<file path="src/rtl/demux_1to8_seq.sv">
// demux_1to8_seq: registered 1-to-8 serial demultiplexer.
// Auto mode walks the lanes 0..7 with an internal pointer (IDLE/FILL/DONE),
// manual mode writes the lane picked by S. Optional feature macro:
// DEMUX_PARITY_EN adds a PARITY state after lane 7 and the parity_err output.
// Handshake: D is consumed on a rising edge only while D_valid is high; there
// is no back-pressure, every valid bit is accepted on the edge it is presented.
module demux_1to8_seq (
  input  logic       clk,
  input  logic       rst_n,
  input  logic       D,
  input  logic       D_valid,
  input  logic       mode,
  input  logic [2:0] S,
  input  logic       clear,
  output logic [7:0] Y,
  output logic [7:0] Y_strobe,
  output logic       frame_done,
  output logic [2:0] lane_ptr,
`ifdef DEMUX_PARITY_EN
  output logic       parity_err,
`endif
  output logic [1:0] state_dbg
);

  typedef enum logic [1:0] {
    ST_IDLE   = 2'd0,
    ST_FILL   = 2'd1,
`ifdef DEMUX_PARITY_EN
    ST_PARITY = 2'd3,
`endif
    ST_DONE   = 2'd2
  } state_t;

  state_t     r_state;
  logic [2:0] r_ptr;
  logic [7:0] r_y;
  logic [7:0] r_strobe;
  logic       r_mode_q;

  state_t     w_state_cur;
  state_t     w_state_nxt;
  logic       w_abort;
  logic [2:0] w_ptr_cur;
  logic [2:0] w_ptr_nxt;
  logic [7:0] w_y_nxt;
  logic [7:0] w_strobe_nxt;

`ifdef DEMUX_PARITY_EN
  logic       r_perr;
  logic       w_perr_nxt;
`endif

  // A mode flip since the last edge drops any partial frame before this
  // edge's bit is handled, so the bit is processed from a fresh IDLE.
  assign w_abort     = (mode != r_mode_q);
  assign w_state_cur = w_abort ? ST_IDLE : r_state;
  assign w_ptr_cur   = w_abort ? 3'd0 : r_ptr;

  // State and datapath registers; reset discards everything immediately.
  always_ff @(posedge clk or negedge rst_n) begin
    if (!rst_n) begin
      r_state  <= ST_IDLE;
      r_ptr    <= 3'd0;
      r_y      <= 8'h00;
      r_strobe <= 8'h00;
      r_mode_q <= 1'b0;
`ifdef DEMUX_PARITY_EN
      r_perr   <= 1'b0;
`endif
    end else begin
      r_state  <= w_state_nxt;
      r_ptr    <= w_ptr_nxt;
      r_y      <= w_y_nxt;
      r_strobe <= w_strobe_nxt;
      r_mode_q <= mode;
`ifdef DEMUX_PARITY_EN
      r_perr   <= w_perr_nxt;
`endif
    end
  end

  // Next state, lane pointer, lane data and strobe; clear wins over D_valid.
  always_comb begin
    w_state_nxt  = w_state_cur;
    w_ptr_nxt    = w_ptr_cur;
    w_y_nxt      = r_y;
    w_strobe_nxt = 8'h00;
`ifdef DEMUX_PARITY_EN
    w_perr_nxt   = 1'b0;
`endif
    if (clear) begin
      w_state_nxt = ST_IDLE;
      w_ptr_nxt   = 3'd0;
      w_y_nxt     = 8'h00;
    end else if (mode) begin
      // Manual mode never runs a frame; the pointer is left alone.
      w_state_nxt = ST_IDLE;
      if (D_valid) begin
        w_y_nxt[S]      = D;
        w_strobe_nxt[S] = 1'b1;
      end
    end else begin
      case (w_state_cur)
        // DONE behaves like IDLE so a bit in the DONE cycle starts the next frame.
        ST_IDLE, ST_DONE: begin
          if (D_valid) begin
            w_y_nxt[0]      = D;
            w_strobe_nxt[0] = 1'b1;
            w_ptr_nxt       = 3'd1;
            w_state_nxt     = ST_FILL;
          end else begin
            w_ptr_nxt   = 3'd0;
            w_state_nxt = ST_IDLE;
          end
        end
        ST_FILL: begin
          if (D_valid) begin
            w_y_nxt[w_ptr_cur]      = D;
            w_strobe_nxt[w_ptr_cur] = 1'b1;
            if (w_ptr_cur == 3'd7) begin
              w_ptr_nxt   = 3'd0;
`ifdef DEMUX_PARITY_EN
              w_state_nxt = ST_PARITY;
`else
              w_state_nxt = ST_DONE;
`endif
            end else begin
              w_ptr_nxt = w_ptr_cur + 3'd1;
            end
          end
        end
`ifdef DEMUX_PARITY_EN
        // The parity bit is checked against the completed frame, never stored.
        ST_PARITY: begin
          if (D_valid) begin
            w_perr_nxt  = (^r_y) ^ D;
            w_state_nxt = ST_DONE;
          end
        end
`endif
        default: begin
          w_state_nxt = ST_IDLE;
          w_ptr_nxt   = 3'd0;
        end
      endcase
    end
  end

  // Outputs come straight from registers; frame_done is the DONE state itself.
  always_comb begin
    Y          = r_y;
    Y_strobe   = r_strobe;
    lane_ptr   = r_ptr;
    frame_done = (r_state == ST_DONE);
    state_dbg  = r_state;
`ifdef DEMUX_PARITY_EN
    parity_err = r_perr & (r_state == ST_DONE);
`endif
  end

endmodule

</file>
<file path="config.mk">
export PLATFORM = ihp-sg13g2
export DESIGN_NAME = demux_1to8_seq
export DESIGN_NICKNAME = d
export VERILOG_FILES = /design/src/rtl/demux_1to8_seq.sv
export SDC_FILE = /design/constraint.sdc
export NUM_CORES = 1
export LEC_CHECK = 0
export ABC_AREA = 1
export ABC_CLOCK_PERIOD_IN_PS = 1200
export BUFFER_PORTS_ARGS = -buffer_cell sg13g2_buf_2
export CELL_PAD_IN_SITES_DETAIL_PLACEMENT = 1
export CELL_PAD_IN_SITES_GLOBAL_PLACEMENT = 2
export CORE_ASPECT_RATIO = 0.7
export CORE_MARGIN = 18
export CORE_UTILIZATION = 33
export DETAILED_ROUTE_END_ITERATION = 6
export PLACE_DENSITY_LB_ADDON = 0.1
export SKIP_CTS_REPAIR_TIMING = 1
export SYNTH_ARGS = -nofsm -noshare
export SYNTH_HDL_FRONTEND = slang
export SYNTH_SLANG_ARGS = --single-unit
</file>
<file path="constraint.sdc">
create_clock -name clk -period 1.2 [get_ports clk]
set_input_delay 0.06 -clock clk [delete_from_list [all_inputs] [get_ports clk]]
set_output_delay 0.06 -clock clk [all_outputs]
set_load 0.005 [all_outputs]
</file>
Yosys cells after proc, flatten, opt, wreduce, memory -nomap -nowiden:

Index checks and enable logic that the tools add are counted.

* logic and storage cells: 61
* input port bits: 9
* bits in registers: 22

* add/sub/neg operators: 1
* multiplexer cells: 34
* equal/unequal tests: 8
* reduce and logical (&&, ||, !) cells: 8
* $lt $le $gt $ge: 4

Operator list (number)
* 2-to-1 mux 8 bit: 8
* bitwise mux 8 bit: 2
* 2-to-1 mux 3 bit: 5
* 2-to-1 mux 7 bit: 2
* 2-to-1 mux 2 bit: 5
* less-than comparator 3 x 4 -> 1 bit (second input constant): 2
* demux 1 bit (select 3 bit): 2
* >= comparator 3 x 1 -> 1 bit (second input constant): 2
* 2-to-1 mux 1 bit: 6
* inequality test 3 bit (second input constant): 2
* case mux 3 bit (2 select lines): 1
* == test 2 bit (second input constant): 2
* case mux 1 bit (2 select lines): 2
* case mux 2 bit (2 select lines): 1
* AND reduction 4 bit: 1
* nonzero test 4 bit: 1
* adder 3 x 1 -> 3 bit (second input constant): 1
* == test 3 bit (second input constant): 1
* inequality test 3 x 2 -> 1 bit (second input constant): 1
* AND reduction 3 bit: 1
* nonzero test 3 bit: 1
* == test 2 x 1 -> 1 bit (second input constant): 1
* logical AND 1 bit: 2
* zero test 2 bit: 1
* 2 further kinds: 2

Logic depth before layout (Yosys ltp):

Gate-level depths: netlist (run 1).

* depth after elaboration: 11
* gate-level depth with buffers: 8

Worst setup path after synthesis (run 1):

Ideal clock, no wire load.

* kind: register -> register
* start point: reg r_mode_q
* end point: reg r_y[1] (netlist: Y[1])
* buffers on the path: 0
* arrival: 0.896 ns
* period minus slack after synthesis: 1.015 ns
* cell stages (with the launch flop): 9
* slack: 0.185 ns
* data required time: 1.081 ns
* cell sequence: dfrbpq_1 > xnor2_1 > nand3_1 > nand2_2 > nand2_1 > inv_1 > nand2_1 > nor2_1 > nor2_1

* cells in the longest elaborated chain, start to end: 11
* elaborated cells on any way between the ends: 17
* classes of those cells: order compare (2); eq/ne (3); mux (9); reduce/logical (3)

Ends and longest elaborated chain
* start: declaration: RTL line 38 `logic r_mode_q;`
* start signal: assignment: RTL line 75 `r_mode_q <= mode;`
* inequality test 1 bit *: RTL line 55 `assign w_abort = (mode != r_mode_q);`
* 2-to-1 mux 3 bit: RTL line 57 `assign w_ptr_cur = w_abort ? 3'd0 : r_ptr;`
* less-than comparator 3 x 4 -> 1 bit (implied by the code) or >= comparator 3 x 1 -> 1 bit (tied branches): RTL line 118 `w_y_nxt[w_ptr_cur] = D;`
* logical AND 1 bit (implied by the code): RTL line 118
* 2-to-1 mux 1 bit (implied by the code): RTL line 118
* demux 1 bit (select 3 bit): RTL line 118
* bitwise mux 8 bit: RTL line 118
* 2-to-1 mux 8 bit: RTL line 117 `if (D_valid) begin`
* 2-to-1 mux 7 bit: RTL line 103 `case (w_state_cur)`
* 2-to-1 mux 8 bit: RTL line 95 `end else if (mode) begin`
* 2-to-1 mux 8 bit: RTL line 91 `if (clear) begin`
* end signal: assignment: RTL line 73 `r_y <= w_y_nxt;`
* end: declaration: RTL line 36 `logic [7:0] r_y;`

Mark *: on every way between the ends. The rest lies on a longest branch, timed or not. The select of a mux whose other input is x is not followed.
A chain may end at the register's enable or synchronous reset.

Final worst setup path (run 1):

* start point: reg r_mode_q
* end point: reg r_state[0] (netlist: state_dbg[0])

* cells in the longest elaborated chain, start to end: 8
* elaborated cells on any way between the ends: 13
* classes of those cells: eq/ne (4); mux (7); reduce/logical (2)

Ends and longest elaborated chain
* inequality test 1 bit *: RTL line 55
* 2-to-1 mux 3 bit: RTL line 57
* == test 3 bit: RTL line 120 `if (w_ptr_cur == 3'd7) begin`
* 2-to-1 mux 2 bit: RTL line 120
* 2-to-1 mux 2 bit: RTL line 117
* case mux 2 bit (2 select lines) *: RTL line 103
* 2-to-1 mux 2 bit *: RTL line 95
* 2-to-1 mux 2 bit *: RTL line 91
* via w_state_nxt[0]: RTL line 41 `state_t w_state_nxt;`
* end signal: assignment: RTL line 71 `r_state <= w_state_nxt;`
* end: declaration: RTL line 34 `state_t r_state;`

Mark *: on every way through the listed nets, which the timed path passes. The rest lies on a longest branch.

==> out/qor.txt, run 1 <==
tap cells = 0
TritonCTS clock tree = built
first-pass GRT wire length = 9.028 mm
fin crit share = 98.21%
xor/xnor cell area share of the yosys netlist = 0.6349%
Metal3 usage in global routing = 10.07%
critical path arrival = 1.25 ns
Overflow after GRT = 0
diodes inserted = 0
P_leak = 0.2312 uW
CTS Buf Count = 5
Initial DRC Count = 82
largest area contributor in the synthesized netlist = dfrbpq_1
cells after synthesis = 173
FMAX = 848.5 MHz
Top delay family on crit path = buffers and inverters
Routed WL per cell = 26.24 um
Post-Route WL = 5.903 mm
Metal4 Use GR = 0%
CP Capture Type = flip-flop
WP depth = 7
Syn Nets = 182
Synth cell types = 16
simple-gate share of the synthesized area = 39.44%
CTS root buffer = buf_4
initial antenna violation count = 0
mux share of post-synthesis cell area = 0%
Setup crit start kind = flip-flop
crit-path max cell delay = 0.20 ns
CP cell instances = xnor2_1, buf_2, nand2_2, nor3_1, buf_1, a21o_1, a21oi_1
# rows = 18
CP max-delay cell = dfrbpq_2
main combinational cell family by area after synthesis = simple AND/OR/NAND/NOR gates
kind of critical path = flip-flop to flip-flop
register area share after synthesis = 47.14%
Core ar. = 6728 sq um
H-tree depth = 2
Compound-Gate Fraction of Synth Area = 7.698%
Finished Layout Cells = 225
Synth top area share = 47.14%
Ys Warns = 1
Top Ports = 31
highest-count cells in the layout ignoring fill and taps = buf_2 (32), nand2_1 (30), nor2_1 (25), dfrbpq_1 (21)
Tot GR Track Use = 5.798%
Synth Area per Inst = 13.21 sq um
Post-route DRC = 0
hold slack = 0.08548 ns
R2R depth = 7
Die Width = 135.5 um
Worst Hold Class = input pin to async pin
P&R area growth vs syn = 23.65%
Nets = 234
status = finished clean
Max VDD drop = 4521 uV
DRT Pass-1 Iters = 4
share of cells above drive strength 1 = 23.11%
Final ANT Viol Nets = 0
Final Core Density = 42.02%
crit-path max FO = 5
routed vias = 1300
worst slew pin tran = 0.3347 ns
final setup vio count = 0
global routing's busiest layer = Metal2
Pwr Density = 541.4 nW/um^2
WP buf/inv = 2
Metal2 Track Usage GR = 13.50%
clock slew at reported path FFs = 0.05 ns
largest net degree at the start of global routing = 9
total of max-cap violations = 0
PortBufs = 30
# clock sinks = 22
Post-Syn Area = 2286 sq um
vias in the first global route = 1402
Die ar. = 14310 sq um
pins over their fanout limit = 0
WP data required = 1.27 ns
Slew headroom = 86.65%
CTS max path bufs = 2
RePlAce Congestion = 0.4588
Final min period = 1.179 ns
commonest non-fill, non-tap cell in the layout = buf_2
effective utilization at floorplan = 33.98%
die height = 105.6 um
final hold vios = 0
largest cells by area after synthesis = dfrbpq_1 (47%), nand2_1 (11%), nor2_1 (8.9%)
DP Wirelength = 4.582 mm
synthesis-stage register bit count = 22
RSZ-0062 raised after global routing = true
placed cell count = 213
Clk Latency, worst-skew pair = 0.20 ns
fin. max-slew vios = 0
vias per cell = 5.778
Setup Skew = 0.008281 ns
Power, Total = 1531 uW
Filler cells = 509
path summary, 6_finish.rpt:
check                                     to  slack (ns)      from
worst min register to register          Y[0]        0.36      Y[0]
max in group asynchronous       state_dbg[1]        0.78     rst_n
worst min-delay path                    Y[2]        0.09     rst_n
worst max register to register  state_dbg[0]        0.02  r_mode_q
worst max-delay path            state_dbg[0]        0.02  r_mode_q
min in group clk                 Y_strobe[1]        0.09      S[0]
final cells by class:
cell class	count	area, sq um	share of cell area [%]
Timing Repair Buffer	49	430.0	15.21
Sequential cell	22	1080	38.19
Clock buffer	5	72.58	2.567
Inverter	16	87.09	3.081
Clock inverter	2	10.89	0.3851
Multi-Input combinational cell	131	1147	40.56
report_power, final:
part / switching [uW] / internal, uW / total (uW)
clock network: 177 / 159 / 336
logic: 98.4 / 63.1 / 161
registers: 11.3 / 1020 / 1030
total: 287 / 1240 / 1530
per-layer routing:
layer / vias to the layer above / wire, um
Metal1: 685 / -
Metal2: 609 / 3012
Metal3: 6 / 2857
Metal4: 0 / 33
Metal5: - / 0
Yosys cell counts:
| cell | instances |
|---|---|
| nand2_1 | 34 |
| nor2_1 | 28 |
| dfrbpq_1 | 22 |
| nand3_1 | 18 |
| inv_1 | 16 |
| nor3_1 | 16 |
| o21ai_1 | 11 |
| nor2b_1 | 10 |
| a21oi_1 | 7 |
| buf_1 | 4 |
| nand2_2 | 2 |
| a21o_1 | 1 |
| and2_1 | 1 |
| nand4_1 | 1 |
| nor4_1 | 1 |
| xnor2_1 | 1 |
state kept, by name, indices dropped and copies added (netlist names):
| register | flops |
|---|---|
| r_mode_q | 1 |
| Y | 8 |
| lane_ptr | 3 |
| Y_strobe | 8 |
| state_dbg | 2 |
cells by family after synthesis:
kind of cell | count (synthesis)
xor gates and xnor gates | 1
buffers and inverters | 20
DFF | 22
and+or+nand+nor | 111
AOI/OAI and AO/OA | 19
per-stage QoR:
stage / setup slack (ns) / area [sq um] / setup TNS [ns]
2_1_floorplan: 0.1852 / 2286 / 0
3_3_place_gp: 0.02326 / 2635 / 0
3_5_place_dp: -0.009058 / 2635 / -0.01239
4_1_cts: 0.01793 / 2718 / 0
5_1_grt: -0.1199 / 2827 / -0.7276
6_report: 0.02143 / 2827 / 0
No activity file was read; power rests on OpenSTA's default activity.
==> inputs of run 2 (changes only) <==
CORE_ASPECT_RATIO = default   (was 0.7)
SETUP_SLACK_MARGIN = 0.4   (was default)
SLEW_MARGIN = 20   (was default)
==> run 2 against run 1 <==
Compared with the run above: the flow now finishes with violations (hold timing); combinational power about the same; routed wire length decreased by 2.8%; core utilization increased by 2.8 points; cell area increased by 3.9%; first-iteration DRC count decreased by 18%; critical path depth increased by 1; die area decreased by 0.67%; hold slack got worse by 0.098 ns; non-clock buffer count increased by 5; count of clock-buffer cells in the layout unchanged; register-to-register slack got worse by 0.02 ns.
==> out/qor.txt, run 2 (synthesis results as in run 1) <==
Final min period = 1.198 ns (+0.01917 ns)
P&R area growth vs syn = 28.49%
FMAX = 834.9 MHz (-1.6%)
Finished Layout Cells = 230 (+2.2%)
hold slack = -0.01288 ns (-0.09836 ns)
DP Wirelength = 4.396 mm (-4.1%)
Post-route DRC = 0 (unchanged)
Final ANT Viol Nets = 0 (unchanged)
kind of critical path = flip-flop to flip-flop
status = finished with violations
Setup crit start kind = flip-flop
routed vias = 1309 (+0.69%)
routed wl Metal3 = 2.623 mm (-8.2%)
Tot GR Track Use = 5.466% (-0.33 points)
CP max-delay cell = dfrbpq_2
WP data required = 1.27 ns (about the same)
Setup TNS = 0 ns (unchanged)
CP cell instances = xnor2_1, buf_2, nand2_2, nor3_1, nor2_1, nor2_1, nor2b_1, nor2_1
Die Width = 119.2 um (-12%)
CTS root buffer = buf_4
CTS max path bufs = 2 (unchanged)
first-pass GRT wire length = 8.539 mm (-5.4%)
Nets = 239 (+2.1%)
Overflow after GRT = 0 (unchanged)
fin. max-slew vios = 0 (unchanged)
P_leak = 0.2135 uW (-7.7%)
Top Ports = 31 (unchanged)
fin crit share = 99.81% (+1.6 points)
TritonCTS clock tree = built
crit-path max cell delay = 0.20 ns (about the same)
Core ar. = 6554 sq um (-2.6%)
commonest non-fill, non-tap cell in the layout = buf_2
Clk Latency, worst-skew pair = 0.20 ns (about the same)
placed cell count = 209 (-1.9%)
pins over their fanout limit = 0 (unchanged)
tap cells = 0 (unchanged)
# clock sinks = 22 (unchanged)
RSZ-0062 raised after global routing = true
final setup vio count = 0 (unchanged)
setup slack after layout = 0.002268 ns (-0.01917 ns)
vias per cell = 5.691 (-1.5%)
wire length on Metal2 = 2.912 mm (-3.3%)
effective utilization at floorplan = 34.88% (+0.90 points)
Metal4 Wirelength = 204 um (+520%)
DRT Pass-1 Iters = 4 (unchanged)
Routed WL per cell = 24.96 um (-4.9%)
Pwr Density = 520.0 nW/um^2 (-4.0%)
H-tree depth = 2 (unchanged)
RePlAce Congestion = 0.4757 (+3.7%)
Post-Route WL = 5.740 mm (-2.8%)
Initial DRC Count = 67 (-18%)
Worst Hold Class = input pin to flip-flop
Setup WS pre-CTS = 0.002920 ns (+0.01198 ns)
largest net degree at the start of global routing = 9 (unchanged)
die height = 119.2 um (+13%)
diodes inserted = 0 (unchanged)
CP Capture Type = flip-flop
Die ar. = 14220 sq um (-0.67%)
violated checks = hold timing
# rows = 21 (+3)
total of max-cap violations = 0 (unchanged)
crit-path max FO = 7 (+2)
share of cells above drive strength 1 = 31.30% (+8.2 points)
Power, Total = 1528 uW (-0.20%)
Slew headroom = 86.20% (-0.45 points)
initial antenna violation count = 0 (unchanged)
clock slew at reported path FFs = 0.05 ns (about the same)
critical path arrival = 1.27 ns (+0.02 ns)
PortBufs = 30 (unchanged)
highest-count cells in the layout ignoring fill and taps = buf_2 (35), nand2_1 (24), dfrbpq_1 (21), nor2_1 (21)
Filler cells = 503 (-1.2%)
worst slew pin tran = 0.3459 ns (+0.01123 ns)
vias in the first global route = 1359 (-3.1%)
CP most frequent cell = nor2_1
Final Core Density = 44.82% (+2.8 points)
Setup Skew = 0.007778 ns (-0.0005028 ns)
CTS Buf Count = 5 (unchanged)
Max VDD drop = 7103 uV (+57%)
final hold vios = 1 (+1)
==> run 2: metal layers <==
metal | part of all wire, % | up-vias | global-route usage [%]
Metal5 | 0 | - | 0
Metal3 | 46 | 28 | 9.403
Metal4 | 3.6 | 0 | 0.1677
Metal1 | - | 696 | -
Metal2 | 51 | 585 | 12.68
==> run 2: layout make-up <==
cell class                 instances  area [sq um]  share of cell area, %
clock buffer                       5         72.58                  2.471
inverter                          16         92.53                  3.150
timing repair buffer              54         471.7                  16.06
sequential                        22          1080                  36.75
clock inverter                     2         10.89                 0.3706
multi-input combinational        131          1210                  41.20
==> run 2: final timing paths <==
check                              start          end  slack, ns  cells after the start
worst min register to register      Y[0]         Y[0]       0.36                      3
min in group asynchronous          rst_n         Y[7]       0.12                      1
max in group asynchronous          rst_n  lane_ptr[2]       0.76                      2
worst max-delay path            r_mode_q         Y[2]      0.002                      8
worst min-delay path                mode     r_mode_q      -0.01                      1
worst max register to register  r_mode_q         Y[2]      0.002                      8
==> run 2: critical path: cells and delay by family, from the launching register on <==
family	cells	cell delay (ns)
buffers and inverters	1	0.14
XOR/XNOR	1	0.13
AND/OR/NAND/NOR	6	0.58
flip-flops	1	0.20
==> run 2: stage by stage <==
| stage | hold WS, ns | cell area, sq um |
|---|---|---|
| detailed placement | 0.1933 | 2618 |
| global placement | 0.1894 | 2618 |
| floorplan | 0.09223 | 2301 |
| finish | -0.01288 | 2938 |
| CTS | -0.01755 | 2702 |
| global route | -0.02257 | 2938 |
==> run 2: report_power, final <==
group / internal, uW / switching (uW) / total, uW
clock: 159 / 172 / 331
combinational: 63.8 / 100 / 164
sequential: 1020 / 11.2 / 1030
total: 1240 / 283 / 1530
==> inputs of run 3 (changes only) <==
CORE_ASPECT_RATIO = 0.75   (was default)
==> run 3 against run 2 <==
Compared with the run above: the run now ends clean; die area grew 0.44%; register-to-register slack improved by 0.03 ns; sequential share of layout area decreased by 0.80 points; final cell count up 3.0%; via count increased by 2.5%; critical path depth did not move; sequential power barely moved; routed wire length rose by 5.8%; hold slack better by 0.094 ns; sequential cell count did not move; cell area is 2.2% higher; maximum frequency increased by 2.7%; highest routed layer unchanged.
==> out/qor.txt, run 3 (synthesis results as in run 1) <==
sw frac = 19.08% (+0.54 points)
Net Switching = 294.9 uW (+4.1%)
PortBufs = 30 (unchanged)
Pwr Density = 514.8 nW/um^2 (-1.0%)
commonest non-fill, non-tap cell in the layout = buf_2
CTS max path bufs = 2 (unchanged)
RePlAce Congestion = 0.4687 (-1.5%)
vias per cell = 5.662 (-0.51%)
Reg power frac = 66.8% (-0.8 points)
routed wl Metal3 = 2.977 mm (+13%)
Initial DRC Count = 54 (-19%)
Setup Skew = 0.009511 ns (+0.001732 ns)
Tot GR Track Use = 5.771% (+0.31 points)
Worst Hold Class = input pin to flip-flop
Overflow after GRT = 0 (unchanged)
Post-Route WL = 6.075 mm (+5.8%)
diodes inserted = 0 (unchanged)
Filler cells = 495 (-1.6%)
P&R area growth vs syn = 31.35%
initial antenna violation count = 0 (unchanged)
CP Capture Type = flip-flop
status = finished clean
highest-count cells in the layout ignoring fill and taps = buf_2 (35), nand2_1 (25), buf_1 (24), nor2_1 (22), dfrbpq_1 (21)
DP Wirelength = 4.545 mm (+3.4%)
Setup TNS = 0 ns (unchanged)
vias in the first global route = 1425 (+4.9%)
TritonCTS clock tree = built
CTS Buf Count = 5 (unchanged)
Final min period = 1.166 ns (-0.03150 ns)
WP data required = 1.28 ns (about the same)
Multi-input gate area = 1207 sq um (-0.30%)
final setup vio count = 0 (unchanged)
final hold vios = 0 (-1)
R2R depth = 8 (unchanged)
Die Width = 132.1 um (+11%)
# rows = 18 (-14%)
Setup crit start kind = flip-flop
total of max-cap violations = 0 (unchanged)
P_leak = 0.2044 uW (-4.3%)
DRT Pass-1 Iters = 4 (unchanged)
Clk Latency, worst-skew pair = 0.20 ns (about the same)
H-tree depth = 2 (unchanged)
Top Ports = 31 (unchanged)
Final ANT Viol Nets = 0 (unchanged)
Max Used Layer = Metal4
clock slew at reported path FFs = 0.05 ns (about the same)
kind of critical path = flip-flop to flip-flop
Routed WL per cell = 25.63 um (+2.7%)
setup slack after layout = 0.03377 ns (+0.03150 ns)
Hold Crit Depth = 4 (+3)
Logic pwr share = 11.3% (+0.6 points)
Die ar. = 14280 sq um (+0.44%)
pins over their fanout limit = 0 (unchanged)
tap cells = 0 (unchanged)
share of cells above drive strength 1 = 30.80% (-0.50 points)
Clk pwr share = 21.9% (+0.2 points)
fin. max-slew vios = 0 (unchanged)
effective utilization at floorplan = 35.18% (+0.29 points)
largest net degree at the start of global routing = 9 (unchanged)
die height = 108.1 um (-9.4%)
Metal4 Wirelength = 26 um (-87%)
Core ar. = 6499 sq um (-0.83%)
Setup WS pre-CTS = 0.02599 ns (+0.02307 ns)
RSZ-0062 raised after global routing = true
wire length on Metal2 = 3.072 mm (+5.5%)
first-pass GRT wire length = 9.079 mm (+6.3%)
Nets = 246 (+2.9%)
FMAX = 857.5 MHz (+2.7%)
P_int = 1251 uW (+0.53%)
critical path arrival = 1.25 ns (-0.02 ns)
routed vias = 1342 (+2.5%)
Slew headroom = 86.80% (+0.59 points)
Post-route DRC = 0 (unchanged)
Max VDD drop = 5016 uV (-29%)
crit-path max FO = 5 (-2)
area occupied by registers = 1080 sq um (unchanged)
fin crit share = 97.19% (-2.6 points)
worst slew pin tran = 0.3311 ns (-0.01480 ns)
CTS root buffer = buf_4
# clock sinks = 22 (unchanged)
[run 3: cell count changes in the layout (fill, tap and decap cells not counted), sizes merged]
cell	change
buf	+7
[run 3: worst paths after layout]
kind                       startpoint          end  slack (ns)
max                          r_mode_q         Y[6]        0.03
min                             clear         Y[1]        0.08
max reg2reg                  r_mode_q         Y[6]        0.03
min reg2reg                      Y[1]         Y[1]        0.36
max in group asynchronous       rst_n  Y_strobe[6]        0.81
min in group asynchronous       rst_n  Y_strobe[3]        0.11
[run 3: final cells by class]
type	count	share of cell area (%)
clock buffers	5	2.417
clock inverters	2	0.3625
inverters	16	3.142
multi-input cells	131	40.18
flip-flops and latches	22	35.95
repair buffers	61	17.95
[run 3: stage by stage]
step	util [%]	total power, uW	hold slack (ns)	std cells	instance area, sq um
2_1_floorplan	-	1119	0.09223	173	2301
3_3_place_gp	40.65	1193	0.2833	212	2642
3_5_place_dp	40.65	1197	0.2832	212	2642
4_1_cts	41.93	1534	0.07635	219	2725
5_1_grt	46.20	1610	0.08641	237	3003
6_report	46.20	1546	0.08157	237	3003
[run 3: power groups by stage]
stage	sequential (uW)	clock, uW	combinational, uW
floorplan	1040	0	75.3
global placement	1040	0	150
detailed placement	1040	0	153
CTS	1030	349	153
global route	1030	379	198
finish	1030	338	175
[run 3: metal layers]
metal   track usage (%)  vias to the layer above
Metal1                -                      713
Metal2            13.08                      621
Metal3            10.28                        8
Metal4                0                        0
Metal5                0                        -
[run 3: critical path: stages (launching register included)]
cell and delay [ns]:
dfrbpq_2 0.20, xnor2_1 0.15, buf_2 0.14, nand2_2 0.09, buf_1 0.10, nor3_2 0.13, nor2_2 0.06, nor3_1 0.12
nor2_1 0.06
